### src/rtl/alu_cmd_sequencer.sv
// Command-level sequencer for the 16-bit ALU breadboard: accepts commands, drives the ALU,
// waits a fixed latency, writes the result into a 32-bit accumulator and returns a response.
module alu_cmd_sequencer #(
    parameter int unsigned ALU_LAT  = 1,
    parameter logic [31:0] ACC_INIT = 32'h0000_0000
) (
    input  logic        clk,
    input  logic        rst,
    input  logic        cmd_valid,
    output logic        cmd_ready,
    input  logic [3:0]  cmd_op,
    input  logic [15:0] cmd_operand,
    output logic [15:0] alu_a,
    output logic [15:0] alu_b,
    output logic [3:0]  alu_op,
    input  logic [31:0] alu_result,
    input  logic [1:0]  alu_error,
    output logic        rsp_valid,
    input  logic        rsp_ready,
    output logic [31:0] rsp_result,
    output logic [1:0]  rsp_error,
    output logic [31:0] acc,
    output logic [1:0]  err_sticky,
    input  logic        clr_err
);

    localparam int unsigned DATA_W = 16;
    localparam int unsigned ACC_W  = 32;
    localparam int unsigned OP_W   = 4;
    localparam int unsigned ERR_W  = 2;
    localparam int unsigned CNT_W  = 4;

    localparam logic [OP_W-1:0] OP_ADD   = 4'b0000;
    localparam logic [OP_W-1:0] OP_SUB   = 4'b0001;
    localparam logic [OP_W-1:0] OP_MUL   = 4'b0010;
    localparam logic [OP_W-1:0] OP_DIV   = 4'b0011;
    localparam logic [OP_W-1:0] OP_MOD   = 4'b0100;
    localparam logic [OP_W-1:0] OP_LOAD  = 4'b1000;
    localparam logic [OP_W-1:0] OP_CLEAR = 4'b1001;
    localparam logic [OP_W-1:0] OP_READ  = 4'b1010;

    localparam logic [ERR_W-1:0] ERR_NONE   = 2'b00;
    localparam logic [ERR_W-1:0] ERR_DIV0   = 2'b10;
    localparam logic [ERR_W-1:0] ERR_UNSUPP = 2'b11;
    localparam logic [ERR_W-1:0] MASK_OVF   = 2'b01;

    typedef enum logic [1:0] {
        S_IDLE = 2'b00,
        S_EXEC = 2'b01,
        S_RESP = 2'b10
    } state_e;

    state_e             state_q, state_d;
    logic [CNT_W-1:0]   cnt_q, cnt_d;
    logic [ACC_W-1:0]   acc_q, acc_d;
    logic [DATA_W-1:0]  alu_a_q, alu_a_d;
    logic [DATA_W-1:0]  alu_b_q, alu_b_d;
    logic [OP_W-1:0]    alu_op_q, alu_op_d;
    logic [ACC_W-1:0]   rsp_result_q, rsp_result_d;
    logic [ERR_W-1:0]   rsp_error_q, rsp_error_d;
    logic [ERR_W-1:0]   err_sticky_q, err_sticky_d;
    logic               rsp_valid_q, rsp_valid_d;
    logic               cmd_ready_q, cmd_ready_d;

    logic               enter_resp;
    logic [ERR_W-1:0]   new_err;
    logic               is_divmod;
    logic [ERR_W-1:0]   err_mask;

    // Error mask for the operation currently held on the ALU.
    always_comb begin
        is_divmod = (alu_op_q == OP_DIV) || (alu_op_q == OP_MOD);
        err_mask  = ((alu_op_q == OP_ADD) || (alu_op_q == OP_SUB)) ? MASK_OVF : ERR_NONE;
    end

    always_comb begin
        state_d      = state_q;
        cnt_d        = cnt_q;
        acc_d        = acc_q;
        alu_a_d      = alu_a_q;
        alu_b_d      = alu_b_q;
        alu_op_d     = alu_op_q;
        rsp_result_d = rsp_result_q;
        rsp_error_d  = rsp_error_q;
        enter_resp   = 1'b0;
        new_err      = ERR_NONE;

        unique case (state_q)
            S_IDLE: begin
                if (cmd_valid && cmd_ready_q) begin
                    if (cmd_op <= OP_MOD) begin
                        alu_a_d  = acc_q[DATA_W-1:0];
                        alu_b_d  = cmd_operand;
                        alu_op_d = cmd_op;
                        cnt_d    = CNT_W'(ALU_LAT - 1);
                        state_d  = S_EXEC;
                    end else begin
                        enter_resp = 1'b1;
                        unique case (cmd_op)
                            OP_LOAD:  acc_d = {{(ACC_W-DATA_W){1'b0}}, cmd_operand};
                            OP_CLEAR: acc_d = '0;
                            OP_READ:  acc_d = acc_q;
                            default:  new_err = ERR_UNSUPP;
                        endcase
                    end
                end
            end
            S_EXEC: begin
                if (cnt_q == '0) begin
                    enter_resp = 1'b1;
                    if (is_divmod && alu_error[1]) begin
                        new_err = ERR_DIV0;
                    end else begin
                        acc_d   = alu_result;
                        new_err = alu_error & err_mask;
                    end
                end else begin
                    cnt_d = cnt_q - CNT_W'(1);
                end
            end
            S_RESP: begin
                if (rsp_ready) begin
                    state_d = S_IDLE;
                end
            end
            default: state_d = S_IDLE;
        endcase

        if (enter_resp) begin
            state_d      = S_RESP;
            rsp_result_d = acc_d;
            rsp_error_d  = new_err;
        end

        // A clear and a fresh error on the same edge leave the fresh bits set.
        err_sticky_d = (clr_err ? ERR_NONE : err_sticky_q) | new_err;
        rsp_valid_d  = (state_d == S_RESP);
        cmd_ready_d  = (state_d == S_IDLE);
    end

    always_ff @(posedge clk) begin
        if (rst) begin
            state_q      <= S_IDLE;
            cnt_q        <= '0;
            acc_q        <= ACC_INIT;
            alu_a_q      <= '0;
            alu_b_q      <= '0;
            alu_op_q     <= OP_ADD;
            rsp_result_q <= '0;
            rsp_error_q  <= ERR_NONE;
            err_sticky_q <= ERR_NONE;
            rsp_valid_q  <= 1'b0;
            cmd_ready_q  <= 1'b1;
        end else begin
            state_q      <= state_d;
            cnt_q        <= cnt_d;
            acc_q        <= acc_d;
            alu_a_q      <= alu_a_d;
            alu_b_q      <= alu_b_d;
            alu_op_q     <= alu_op_d;
            rsp_result_q <= rsp_result_d;
            rsp_error_q  <= rsp_error_d;
            err_sticky_q <= err_sticky_d;
            rsp_valid_q  <= rsp_valid_d;
            cmd_ready_q  <= cmd_ready_d;
        end
    end

    assign cmd_ready  = cmd_ready_q;
    assign alu_a      = alu_a_q;
    assign alu_b      = alu_b_q;
    assign alu_op     = alu_op_q;
    assign rsp_valid  = rsp_valid_q;
    assign rsp_result = rsp_result_q;
    assign rsp_error  = rsp_error_q;
    assign acc        = acc_q;
    assign err_sticky = err_sticky_q;

endmodule
### config.mk
export PLATFORM = ihp-sg13g2
export DESIGN_NAME = alu_cmd_sequencer
export DESIGN_NICKNAME = d
export VERILOG_FILES = /design/src/rtl/alu_cmd_sequencer.sv
export SDC_FILE = /design/constraint.sdc
export NUM_CORES = 1
export LEC_CHECK = 0
export ABC_AREA = 1
export ABC_CLOCK_PERIOD_IN_PS = 1700
export BUFFER_PORTS_ARGS = -buffer_cell sg13g2_buf_4
export CORE_MARGIN = 20
export CORE_UTILIZATION = 25
export CTS_BUF_LIST = sg13g2_buf_4 sg13g2_buf_8
export CTS_CLUSTER_SIZE = 5
export DETAILED_ROUTE_END_ITERATION = 6
export SYNTH_ARGS = -nofsm -noshare
export SYNTH_HDL_FRONTEND = slang
export SYNTH_SLANG_ARGS = --single-unit
### constraint.sdc
create_clock -name clk -period 1.7 [get_ports clk]
set_input_delay 0.17 -clock clk [delete_from_list [all_inputs] [get_ports clk]]
set_output_delay 0.17 -clock clk [all_outputs]
set_load 0.02 [all_outputs]
==> results of run 1 <==
cells by family (layout without fill, tap and decap cells):
group           after synthesis  after routing  synth area share (%)
simple gates                251            251                  22.8
other cells                   1            111                0.0756
compound gates              134            134                  12.7
buf+inv                     106            307                  7.69
flops                       111            111                  56.6
xor+xnor                      1              1                 0.151
metrics by stage:
stage	hold WS, ns	worst slack (ns)	area [sq um]	std cells	power (mW)
floorplan	0.254	0.534	10400	714	5.95
global placement	0.269	0.259	12900	897	7.08
detailed placement	0.268	0.230	12900	897	7.10
CTS	0.111	0.239	13300	915	8.50
global route	0.106	0.0313	13300	915	8.85
finish	0.131	0.282	13300	915	8.39
how the worst max path moves through the flow:
| stage | startpoint | endpoint | slack, ns | cells past startpoint |
|---|---|---|---|---|
| 3_3_place_gp | cmd_valid | rsp_result[5] | 0.26 | 9 |
| 2_1_floorplan | cmd_ready | rsp_result[13] | 0.53 | 9 |
| 6_report | cnt_q[0] | rsp_result[16] | 0.28 | 11 |
| 3_5_place_dp | cmd_op[1] | rsp_result[16] | 0.23 | 10 |
| 4_1_cts | state_q[1] | rsp_result[16] | 0.24 | 11 |
| 5_1_grt | state_q[1] | rsp_result[16] | 0.03 | 11 |
cell usage after synthesis, types with 2 or more instances:
master             n
sg13g2_nor2_1     72
sg13g2_nor2b_2    11
sg13g2_nor3_2     11
sg13g2_inv_1      64
sg13g2_nand2_2     2
sg13g2_nor2b_1    22
sg13g2_buf_2       8
sg13g2_nand3_1    35
sg13g2_nand2_1    69
sg13g2_a21oi_1    80
sg13g2_nor2_2      2
sg13g2_nor3_1      8
sg13g2_dfrbpq_1  111
sg13g2_buf_1      24
sg13g2_nand4_1    17
sg13g2_o21ai_1    54
sg13g2_buf_4       7
final cells by class:
cell class                 instances  area, sq um  area share [%]
sequential                       111         5440            41.0
multi-input combinational        386         3420            25.7
timing repair buffer             223         2840            21.4
tie                              111          806            6.07
clock buffer                      17          401            3.02
inverter                          66          367            2.76
clock inverter                     1         5.44          0.0410
worst reg2reg max path, delay by kind of cell (launching register included):
kind	cells	stage delay [ns]
and+or+nand+nor	8	0.76
buffers and inverters	3	0.33
DFF	1	0.20
registers in the layout (all words and copies together) (netlist names):
name	cells
rsp_result	32
cmd_ready	1
cnt_q	4
acc	32
rsp_error	2
err_sticky	2
alu_op	4
state_q	2
alu_a	16
alu_b	16
layout by cell type, fill, tap and decap left out:
cell type,n
sg13g2_nor2_1,72
sg13g2_nand3b_1,1
sg13g2_buf_1,51
sg13g2_nand3_1,35
sg13g2_nor2b_2,11
sg13g2_inv_2,1
sg13g2_inv_4,1
sg13g2_buf_2,6
sg13g2_nor3_1,8
sg13g2_nand2_2,2
sg13g2_xnor2_1,1
sg13g2_dfrbpq_1,111
sg13g2_nor2_2,2
sg13g2_o21ai_1,54
sg13g2_tiehi,111
sg13g2_buf_8,18
sg13g2_nor2b_1,22
sg13g2_nand4_1,17
sg13g2_a21oi_1,80
sg13g2_buf_4,165
sg13g2_and3_1,1
sg13g2_nor3_2,11
sg13g2_inv_1,65
sg13g2_nand2_1,69
power breakdown:
part / internal [mW] / switching, mW
Combinational: 1.08 / 1.36
Clock: 0.732 / 0.641
Sequential: 4.32 / 0.243
routing by layer:
layer,GRT usage (%),vias to the layer above
Metal1,-,2573
Metal2,13.7,2053
Metal3,10.3,55
Metal4,0,0
Metal5,0,-
==> results.json, run 1 <==
{
  "status": "finished with violations",
  "failed_checks": "max-fanout violations",
  "cp_data_required_time_ns": 1.81,
  "postRouteAntennaNets": 0,
  "cp_max_fo": 8,
  "post_synth_main_area_contributors": "sg13g2_dfrbpq_1, sg13g2_a21oi_1, sg13g2_nor2_1",
  "clockRootBuffer": "sg13g2_buf_8",
  "fillerInstances": 2487,
  "finalSetupTns_ns": 0,
  "design.portCount": 165,
  "die-width_um": 236,
  "cts_setup_buffers": 0,
  "first_pass_grt_wire_length_um": 36300,
  "power-per-cell-area_nw_per_um2": 632,
  "number_of_max_fanout_violations_in_the_final_report": 1,
  "detailroute.via_count": 4681,
  "cpPeakStageDelay_ns": 0.20,
  "grt_start_max_net_pins": 17,
  "metal4_length_um": 298,
  "grtUsageTotal_pct": 5.91,
  "routed-wl-metal3_um": 11800,
  "yosys_top_cell_by_area": "sg13g2_dfrbpq_1",
  "route.detailed.drc": 0,
  "max_clock_skew_ns": 0.00820,
  "die_area_sq_um": 55700,
  "detail_route.vias_per_cell": 5.12,
  "die_y_um": 236,
  "design.final.nets": 975,
  "cts.sinks": 111,
  "final_layout_size_suffix_gt1_share_pct": 23.7,
  "r2r.worst_path.cells": 11,
  "detailedRoute.firstIterationViolations": 165,
  "wl_metal2_um": 12000,
  "max-slew-margin-rel_pct": 87.8,
  "crit_path_cell_trace": "nor2_2 -> nand2_1 -> nor2_2 -> nand2_1 -> buf_1 -> inv_4 -> buf_1 -> nand2_1 -> nand2_1 -> nor2_1 -> nor2_1",
  "synthFlopType": "sg13g2_dfrbpq_1",
  "cp-end-kind": "register",
  "layout_min_cycle_time_ns": 1.42,
  "path_delay_family": "simple AND/OR/NAND/NOR gates",
  "grt_setup_unrepaired": "no",
  "worst-r2r-setup-slack_ns": 0.28,
  "cts_hold_buf": 0,
  "htree_levels": 4,
  "numCtsBuffers": 17,
  "detailedPlacementHpwl_um": 20300,
  "fp-row-count": 51,
  "grt.overflow.total": 0,
  "dr.max_layer_used": "Metal4",
  "synthesis.area_per_instance_sq_um": 15.9,
  "crit_arrival_ns": 1.53,
  "gp_congestion": 0.544,
  "layout.core_utilization_pct": 35.3,
  "wl_per_cell_um": 26.3,
  "clock_input_transition_at_the_sequential_cells_of_the_worst_setup_and_hold_paths_ns": 0.03,
  "cts_repair_resize_count": 0,
  "vdd_ir_drop_max_uv": 7720,
  "route.final.wire_length_um": 24100,
  "worst_hold_path.endpoint": "acc[28]",
  "clk_latency_ns": 0.24,
  "diodes": 0,
  "initial_standard_cell_utilization_of_the_core_pct": 25.5,
  "timing.rr.start": "cnt_q[0]",
  "clock.fmax_mhz": 705,
  "worst_slew_pin_slew_ns": 0.306,
  "p_leak_nw": 1590,
  "max_capacitance_violation_total": 0,
  "synth-seq-cells": 111,
  "layout-area-overhead-vs-synth_pct": 38.3,
  "reg2reg_to": "rsp_result[16]",
  "crit_slowest_cell": "sg13g2_dfrbpq_1",
  "cts_buffer_depth": 2,
  "yosys_warnings": 1,
  "initial_antenna_violation_count": 0,
  "hold_viol": 0,
  "drt_pass_1_iters": 4,
  "yosysSeqAreaShare_pct": 56.6,
  "path_buf_inv": 3,
  "cts_tree": "done",
  "core_area_sq_um": 37700,
  "via_count_of_the_first_global_routing_pass": 5088,
  "place.port_buffers": 164,
  "finalMaxSlewViolations": 0,
  "worstHoldStart": "alu_result[28]",
  "taps": 0,
  "mappedNetlistArea_sq_um": 9600,
  "timing_worst_setup_path_type": "reg2reg",
  "post_synth_inst_count": 604,
  "hold_wc_path_type": "in2reg",
  "holdPathStages": 3,
  "timing.final.crit_share_pct": 83.4,
  "critical-path-top-cell-by-count": "sg13g2_nand2_1",
  "setup_viol_count_final": 0,
  "setup.worst_path.start_class": "register",
  "yosysTopAreaCellShare_pct": 56.6,
  "post_synth_num_cell_types": 24
}
No activity file was read; power rests on OpenSTA's default activity.
==> run 2, diff against run 1 <==
- ABC_CLOCK_PERIOD_IN_PS: 1700 -> 1300
- clock period: 1.7 -> 1.3 ns (I/O delays scaled with it)
==> run 2 against run 1 <==
  * The run still ends with max-fanout violations unresolved
  * Critical path type unchanged
  * Cell area up 2.6%
  * Fmax up 18%
  * Die area unchanged
  * Sequential share of layout area down 1.0 points
  * First-iteration DRC count shrank 4.2%
  * Clock power up 31%
  * Cell count up 2.2%
  * Non-clock buffer count up 20
  * Flip-flop and latch count stayed put
  * Critical endpoint is now rsp_result[12]
  * Global-route usage fell by 0.10 points
==> results.json, run 2 (same netlist as run 1, synthesis figures left out) <==
{
  "status": "finished with violations",
  "failed_checks": "max-fanout violations",
  "holdWs_ns": 0.0916,
  "clock_input_transition_at_the_sequential_cells_of_the_worst_setup_and_hold_paths_ns": 0.03,
  "cts_tree": "done",
  "number_of_max_fanout_violations_in_the_final_report": 1,
  "timing.final.crit_share_pct": 92.5,
  "p_clk_share_pct": 16.0,
  "power_frac_seq_pct": 53.0,
  "final_layout_size_suffix_gt1_share_pct": 26.4,
  "power.share.combinational_pct": 31.0,
  "layout_min_cycle_time_ns": 1.20,
  "detailed_place.area_sq_um": 13100,
  "path_buf_inv": 3,
  "route.detailed.drc": 0,
  "crit_path_cell_trace": "nand2_1 -> nor3_2 -> buf_8 -> nor2b_2 -> nor2_2 -> buf_8 -> buf_4 -> a21oi_1 -> nor2b_1",
  "diodes": 0,
  "cpPeakStageDelay_ns": 0.19,
  "switching_share_pct": 26.4,
  "detail_route.vias_per_cell": 5.03,
  "cts.sinks": 111,
  "cp_max_fo": 8,
  "htree_levels": 4,
  "initial_antenna_violation_count": 0,
  "worst_slew_pin_slew_ns": 0.202,
  "grt.overflow.total": 0,
  "path_delay_family": "simple AND/OR/NAND/NOR gates",
  "via_count_of_the_first_global_routing_pass": 4990,
  "fin_cells": 935,
  "setup.worst_path.start_class": "register",
  "design.final.nets": 995,
  "die_y_um": 236,
  "core_area_sq_um": 37700,
  "detailroute.via_count": 4699,
  "fp-row-count": 51,
  "p_leak_nw": 1580,
  "power-per-cell-area_nw_per_um2": 824,
  "taps": 0,
  "finalSetupTns_ns": 0,
  "detailedRoute.firstIterationViolations": 158,
  "cp-end-kind": "register",
  "power.switching_mw": 2.97,
  "route.final.wire_length_um": 24300,
  "grtUsageTotal_pct": 5.81,
  "vdd_ir_drop_max_uv": 9470,
  "setup_viol_count_final": 0,
  "postRouteAntennaNets": 0,
  "place.port_buffers": 164,
  "cp_data_required_time_ns": 1.41,
  "first_pass_grt_wire_length_um": 35700,
  "initial_standard_cell_utilization_of_the_core_pct": 25.5,
  "grt_start_max_net_pins": 17,
  "design.portCount": 165,
  "internal_power_mw": 8.25,
  "fillerInstances": 2448,
  "drt_pass_1_iters": 4,
  "crit_slowest_cell": "sg13g2_dfrbpq_1",
  "most-common-layout-cells": "sg13g2_buf_4, sg13g2_dfrbpq_1, sg13g2_tiehi, sg13g2_a21oi_1, sg13g2_nor2_1",
  "max-slew-margin-rel_pct": 91.9,
  "pre_cts_slack_ns": -0.0237,
  "die_area_sq_um": 55700,
  "hold_viol": 0,
  "finalMaxSlewViolations": 0,
  "cts_buffer_depth": 2,
  "gp_congestion": 0.546,
  "clk_latency_ns": 0.23,
  "dpl.cell_count": 908,
  "max_clock_skew_ns": 0.00251,
  "mostFrequentLayoutCell": "sg13g2_buf_4",
  "wl_per_cell_um": 26.0,
  "clockRootBuffer": "sg13g2_buf_8",
  "crit_arrival_ns": 1.31,
  "worst-r2r-setup-slack_ns": 0.1,
  "detailedPlacementHpwl_um": 20500,
  "max_capacitance_violation_total": 0,
  "hold_wc_path_type": "in2reg",
  "layout-area-overhead-vs-synth_pct": 41.9,
  "fin_ws_ns": 0.0977,
  "die-width_um": 236,
  "clock.fmax_mhz": 832,
  "fin_area_sq_um": 13600,
  "timing_worst_setup_path_type": "reg2reg",
  "numCtsBuffers": 17,
  "critical-path-top-cell-by-count": "sg13g2_buf_8"
}
==> run 2: changes by cell type in the layout (fill, tap and decap cells not counted), sizes merged <==
| cell | delta |
|---|---|
| buf | +20 |
==> run 2: power groups by stage <==
stage / combinational, mW / clock [mW] / sequential [mW]
final: 3.48 / 1.79 / 5.94
after CTS: 3.45 / 1.86 / 5.96
after global placement: 3.39 / 0 / 5.99
after global routing: 3.84 / 1.97 / 6.01
after detailed placement: 3.41 / 0 / 6.01
after floorplan: 1.47 / 0 / 6.32
==> run 2: timing repair <==
| item | CTS | global route |
|---|---|---|
| gates resized for setup | 5 | 11 |
| cloned | 0 | 0 |
| hold buffers | 0 | 0 |
| pin swaps | 1 | 4 |
| setup buffers | 1 | 8 |
| endpoints found under the setup margin | 11 | 78 |
==> run 2: routing by layer <==
metal   wire (um)  GRT usage, %
Metal2      12400          13.5
Metal5          0             0
Metal4        354        0.0474
Metal3      11500          10.0
==> run 2: path summary, 6_finish.rpt <==
check,from,to,depth (start not counted)
max,cmd_ready,rsp_result[12],9
min reg2reg,cnt_q[3],cnt_q[3],2
min,alu_result[29],acc[29],3
max reg2reg,cmd_ready,rsp_result[12],9
==> run 2: per-stage QoR <==
stage          utilization, %  power [mW]
6_report                 36.2        11.2
5_1_grt                  36.2        11.8
4_1_cts                  35.8        11.3
3_5_place_dp             34.7        9.42
3_3_place_gp             34.7        9.38
2_1_floorplan               -        7.78
==> run 2: cell type report <==
class                      instances  area, sq um  share of cell area, %
tie                              111          806                   5.91
multi-input combinational        386         3440                   25.3
clock buffer                      17          401                   2.94
inverter                          66          367                   2.69
clock inverter                     1         5.44                 0.0400
sequential                       111         5440                   39.9
timing repair buffer             243         3160                   23.2
==> run 2: worst reg2reg max path, delay by kind of cell, from the launching register on <==
family / cells / stage delay (ns)
and+or+nand+nor: 5 / 0.51
buffers and inverters: 3 / 0.30
DFF: 1 / 0.19
AOI/OAI and AO/OA: 1 / 0.08
==> run 3, diff against run 2 <==
- ABC_AREA: 1 -> default
- BUFFER_PORTS_ARGS: -buffer_cell sg13g2_buf_4 -> -buffer_cell sg13g2_buf_2
==> run 3 against run 2 <==
  * Utilization decreased by 2.2 points
  * The run still ends with max-fanout violations unresolved
  * Clock-buffer cell count unchanged
  * Power decreased by 31%
  * Highest routed layer is now Metal5
  * Critical endpoint is now rsp_result[17]
  * First-iteration DRC count rose by 68%
  * Clock power about the same
  * Via count is 0.77% higher
  * Area after synthesis up 0.43%
  * Cell area decreased by 5.8%
  * Critical path depth unchanged
  * Synthesized cell count down 9.1%
  * Wire length is 4.7% higher
==> results.json, run 3 <==
{
  "status": "finished with violations",
  "failed_checks": "max-fanout violations",
  "max_capacitance_violation_total": 0,
  "clk_latency_ns": 0.24,
  "final_layout_size_suffix_gt1_share_pct": 26.6,
  "clockRootBuffer": "sg13g2_buf_8",
  "routed-wl-metal3_um": 12100,
  "power_frac_seq_pct": 63.9,
  "diodes": 0,
  "gp_congestion": 0.550,
  "finalMaxSlewViolations": 0,
  "route.final.wire_length_um": 25400,
  "fillerInstances": 2504,
  "detail_route.vias_per_cell": 5.30,
  "detailed_place.area_sq_um": 12200,
  "cp_max_fo": 8,
  "mappedNetlistArea_sq_um": 9640,
  "register_area_sq_um": 5440,
  "design.final.nets": 954,
  "taps": 0,
  "fp-row-count": 51,
  "hold_wc_path_type": "in2reg",
  "post_synth_main_area_contributors": "sg13g2_dfrbpq_1, sg13g2_a21oi_1, sg13g2_nand2_1",
  "detailroute.via_count": 4735,
  "drt_pass_1_iters": 7,
  "first_pass_grt_wire_length_um": 36000,
  "cts.sinks": 111,
  "max_clock_skew_ns": 0.0106,
  "worst_slew_pin_slew_ns": 0.299,
  "power-per-cell-area_nw_per_um2": 602,
  "fin_area_sq_um": 12800,
  "initial_standard_cell_utilization_of_the_core_pct": 25.5,
  "synthFlopType": "sg13g2_dfrbpq_1",
  "p_clk_share_pct": 23.5,
  "post_synth_num_cell_types": 30,
  "place.port_buffers": 164,
  "cp_data_required_time_ns": 1.41,
  "post_synth_inst_count": 549,
  "number_of_max_fanout_violations_in_the_final_report": 1,
  "hold_viol": 0,
  "die_area_sq_um": 55900,
  "yosys_warnings": 1,
  "postRouteAntennaNets": 0,
  "yosys_top_cell_by_area": "sg13g2_dfrbpq_1",
  "grt_start_max_net_pins": 17,
  "metal4_length_um": 293,
  "core_area_sq_um": 37800,
  "pre_cts_slack_ns": -0.0682,
  "crit_arrival_ns": 1.36,
  "cts_tree": "done",
  "total_power_mw": 7.73,
  "timing_worst_setup_path_type": "reg2reg",
  "max-slew-margin-rel_pct": 88.1,
  "vdd_ir_drop_max_uv": 7640,
  "grtUsageTotal_pct": 5.96,
  "clock_input_transition_at_the_sequential_cells_of_the_worst_setup_and_hold_paths_ns": 0.04,
  "timing.final.crit_share_pct": 95.8,
  "fin_ws_ns": 0.0550,
  "cts_buffer_depth": 2,
  "detailedPlacementHpwl_um": 21000,
  "wl_metal2_um": 12900,
  "layout-area-overhead-vs-synth_pct": 33.1,
  "holdWs_ns": 0.0745,
  "grt_setup_unrepaired": "yes",
  "layout_min_cycle_time_ns": 1.25,
  "mostFrequentLayoutCell": "sg13g2_buf_2",
  "wl_per_cell_um": 28.4,
  "htree_levels": 4,
  "multi_input_comb_area_sq_um": 3570,
  "cp-end-kind": "register",
  "design.portCount": 165,
  "yosysSeqAreaShare_pct": 56.4,
  "p_leak_nw": 1610,
  "power.switching_mw": 1.50,
  "dr.max_layer_used": "Metal5",
  "switching_share_pct": 19.4,
  "numCtsBuffers": 17,
  "internal_power_mw": 6.23,
  "synthesis.area_per_instance_sq_um": 17.6,
  "setup_viol_count_final": 0,
  "synth.cells.most_frequent": "sg13g2_dfrbpq_1, sg13g2_nand2_1, sg13g2_a21oi_1",
  "initial_antenna_violation_count": 0,
  "route.detailed.drc": 0,
  "clock.fmax_mhz": 803,
  "grt.overflow.total": 0,
  "die-width_um": 236,
  "die_y_um": 236,
  "via_count_of_the_first_global_routing_pass": 4815,
  "detailedRoute.firstIterationViolations": 266,
  "power.share.combinational_pct": 12.6,
  "yosysTopAreaCellShare_pct": 56.4,
  "synth-seq-cells": 111,
  "setup.worst_path.start_class": "register",
  "most-common-layout-cells": "sg13g2_buf_2, sg13g2_tiehi, sg13g2_dfrbpq_1, sg13g2_nand2_1, sg13g2_a21oi_1",
  "yosys.cell_count.top_type": "sg13g2_dfrbpq_1"
}
run 3: cell count changes after synthesis, moves of 18 or more:
cell	change
sg13g2_nor2_1	-36
sg13g2_inv_1	-31
sg13g2_mux2_1	+31
sg13g2_nand2_1	+23
sg13g2_nand3_1	-18
run 3: final timing paths:
kind	startpoint	end	slack (ns)	cells past startpoint
min reg2reg	rsp_result[7]	rsp_result[7]	0.29	2
max	state_q[1]	rsp_result[17]	0.05	9
max reg2reg	state_q[1]	rsp_result[17]	0.05	9
min	rst	alu_b[9]	0.07	2
run 3: worst max-delay path: stages, from the launching register on:
cell and delay, ns:
sg13g2_dfrbpq_2 0.19, sg13g2_or2_1 0.13, sg13g2_buf_1 0.09, sg13g2_or2_1 0.14, sg13g2_o21ai_1 0.12, sg13g2_buf_2 0.11, sg13g2_buf_8 0.09, sg13g2_buf_4 0.11
sg13g2_o21ai_1 0.06, sg13g2_a21oi_1 0.07
run 3: through the flow:
stage                     utilization [%]  setup TNS, ns  cells
after floorplan                         -              0    659
after global placement               32.3         -0.178    863
after detailed placement             32.3         -0.602    863
after CTS                            33.5              0    883
after global routing                 34.0         -0.215    894
final                                34.0              0    894
run 3: layout make-up:
type                       instances  share of cell area (%)
sequential                       111                    42.4
multi-input combinational        363                    27.8
timing repair buffer             257                    18.9
tie                              111                    6.28
clock buffer                      17                    3.12
inverter                          34                    1.46
clock inverter                     1                  0.0424
run 3: logic make-up (layout without fill, tap and decap cells):
logic type | count (synthesis) | after routing | synth area share, %
compound gates | 133 | 133 | 12.9
flops | 111 | 111 | 56.4
other cells | 1 | 111 | 0.0753
simple gates | 189 | 189 | 16.0
buf+inv | 74 | 309 | 6.68
mux | 41 | 41 | 7.90
run 3: what timing repair did:
action                                  in CTS  in global routing
gates resized for setup                      3                 19
setup buffers                                2                 11
endpoints found under the setup margin      39                 70
hold buffers                                 0                  0
pin swaps                                    1                 10
run 3: power groups by stage:
stage               sequential (mW)  clock (mW)  combinational, mW
global placement               4.99           0              0.913
finish                         4.94        1.82              0.971
floorplan                      5.07           0              0.437
global route                   4.95        1.99               1.06
detailed placement             4.99           0              0.921
CTS                            4.94        1.89              0.931
run 3: routing by layer:
metal | up-vias | global-route usage, %
Metal5 | - | 0
Metal4 | 4 | 0
Metal3 | 75 | 10.2
Metal2 | 2150 | 14.0
Metal1 | 2506 | -
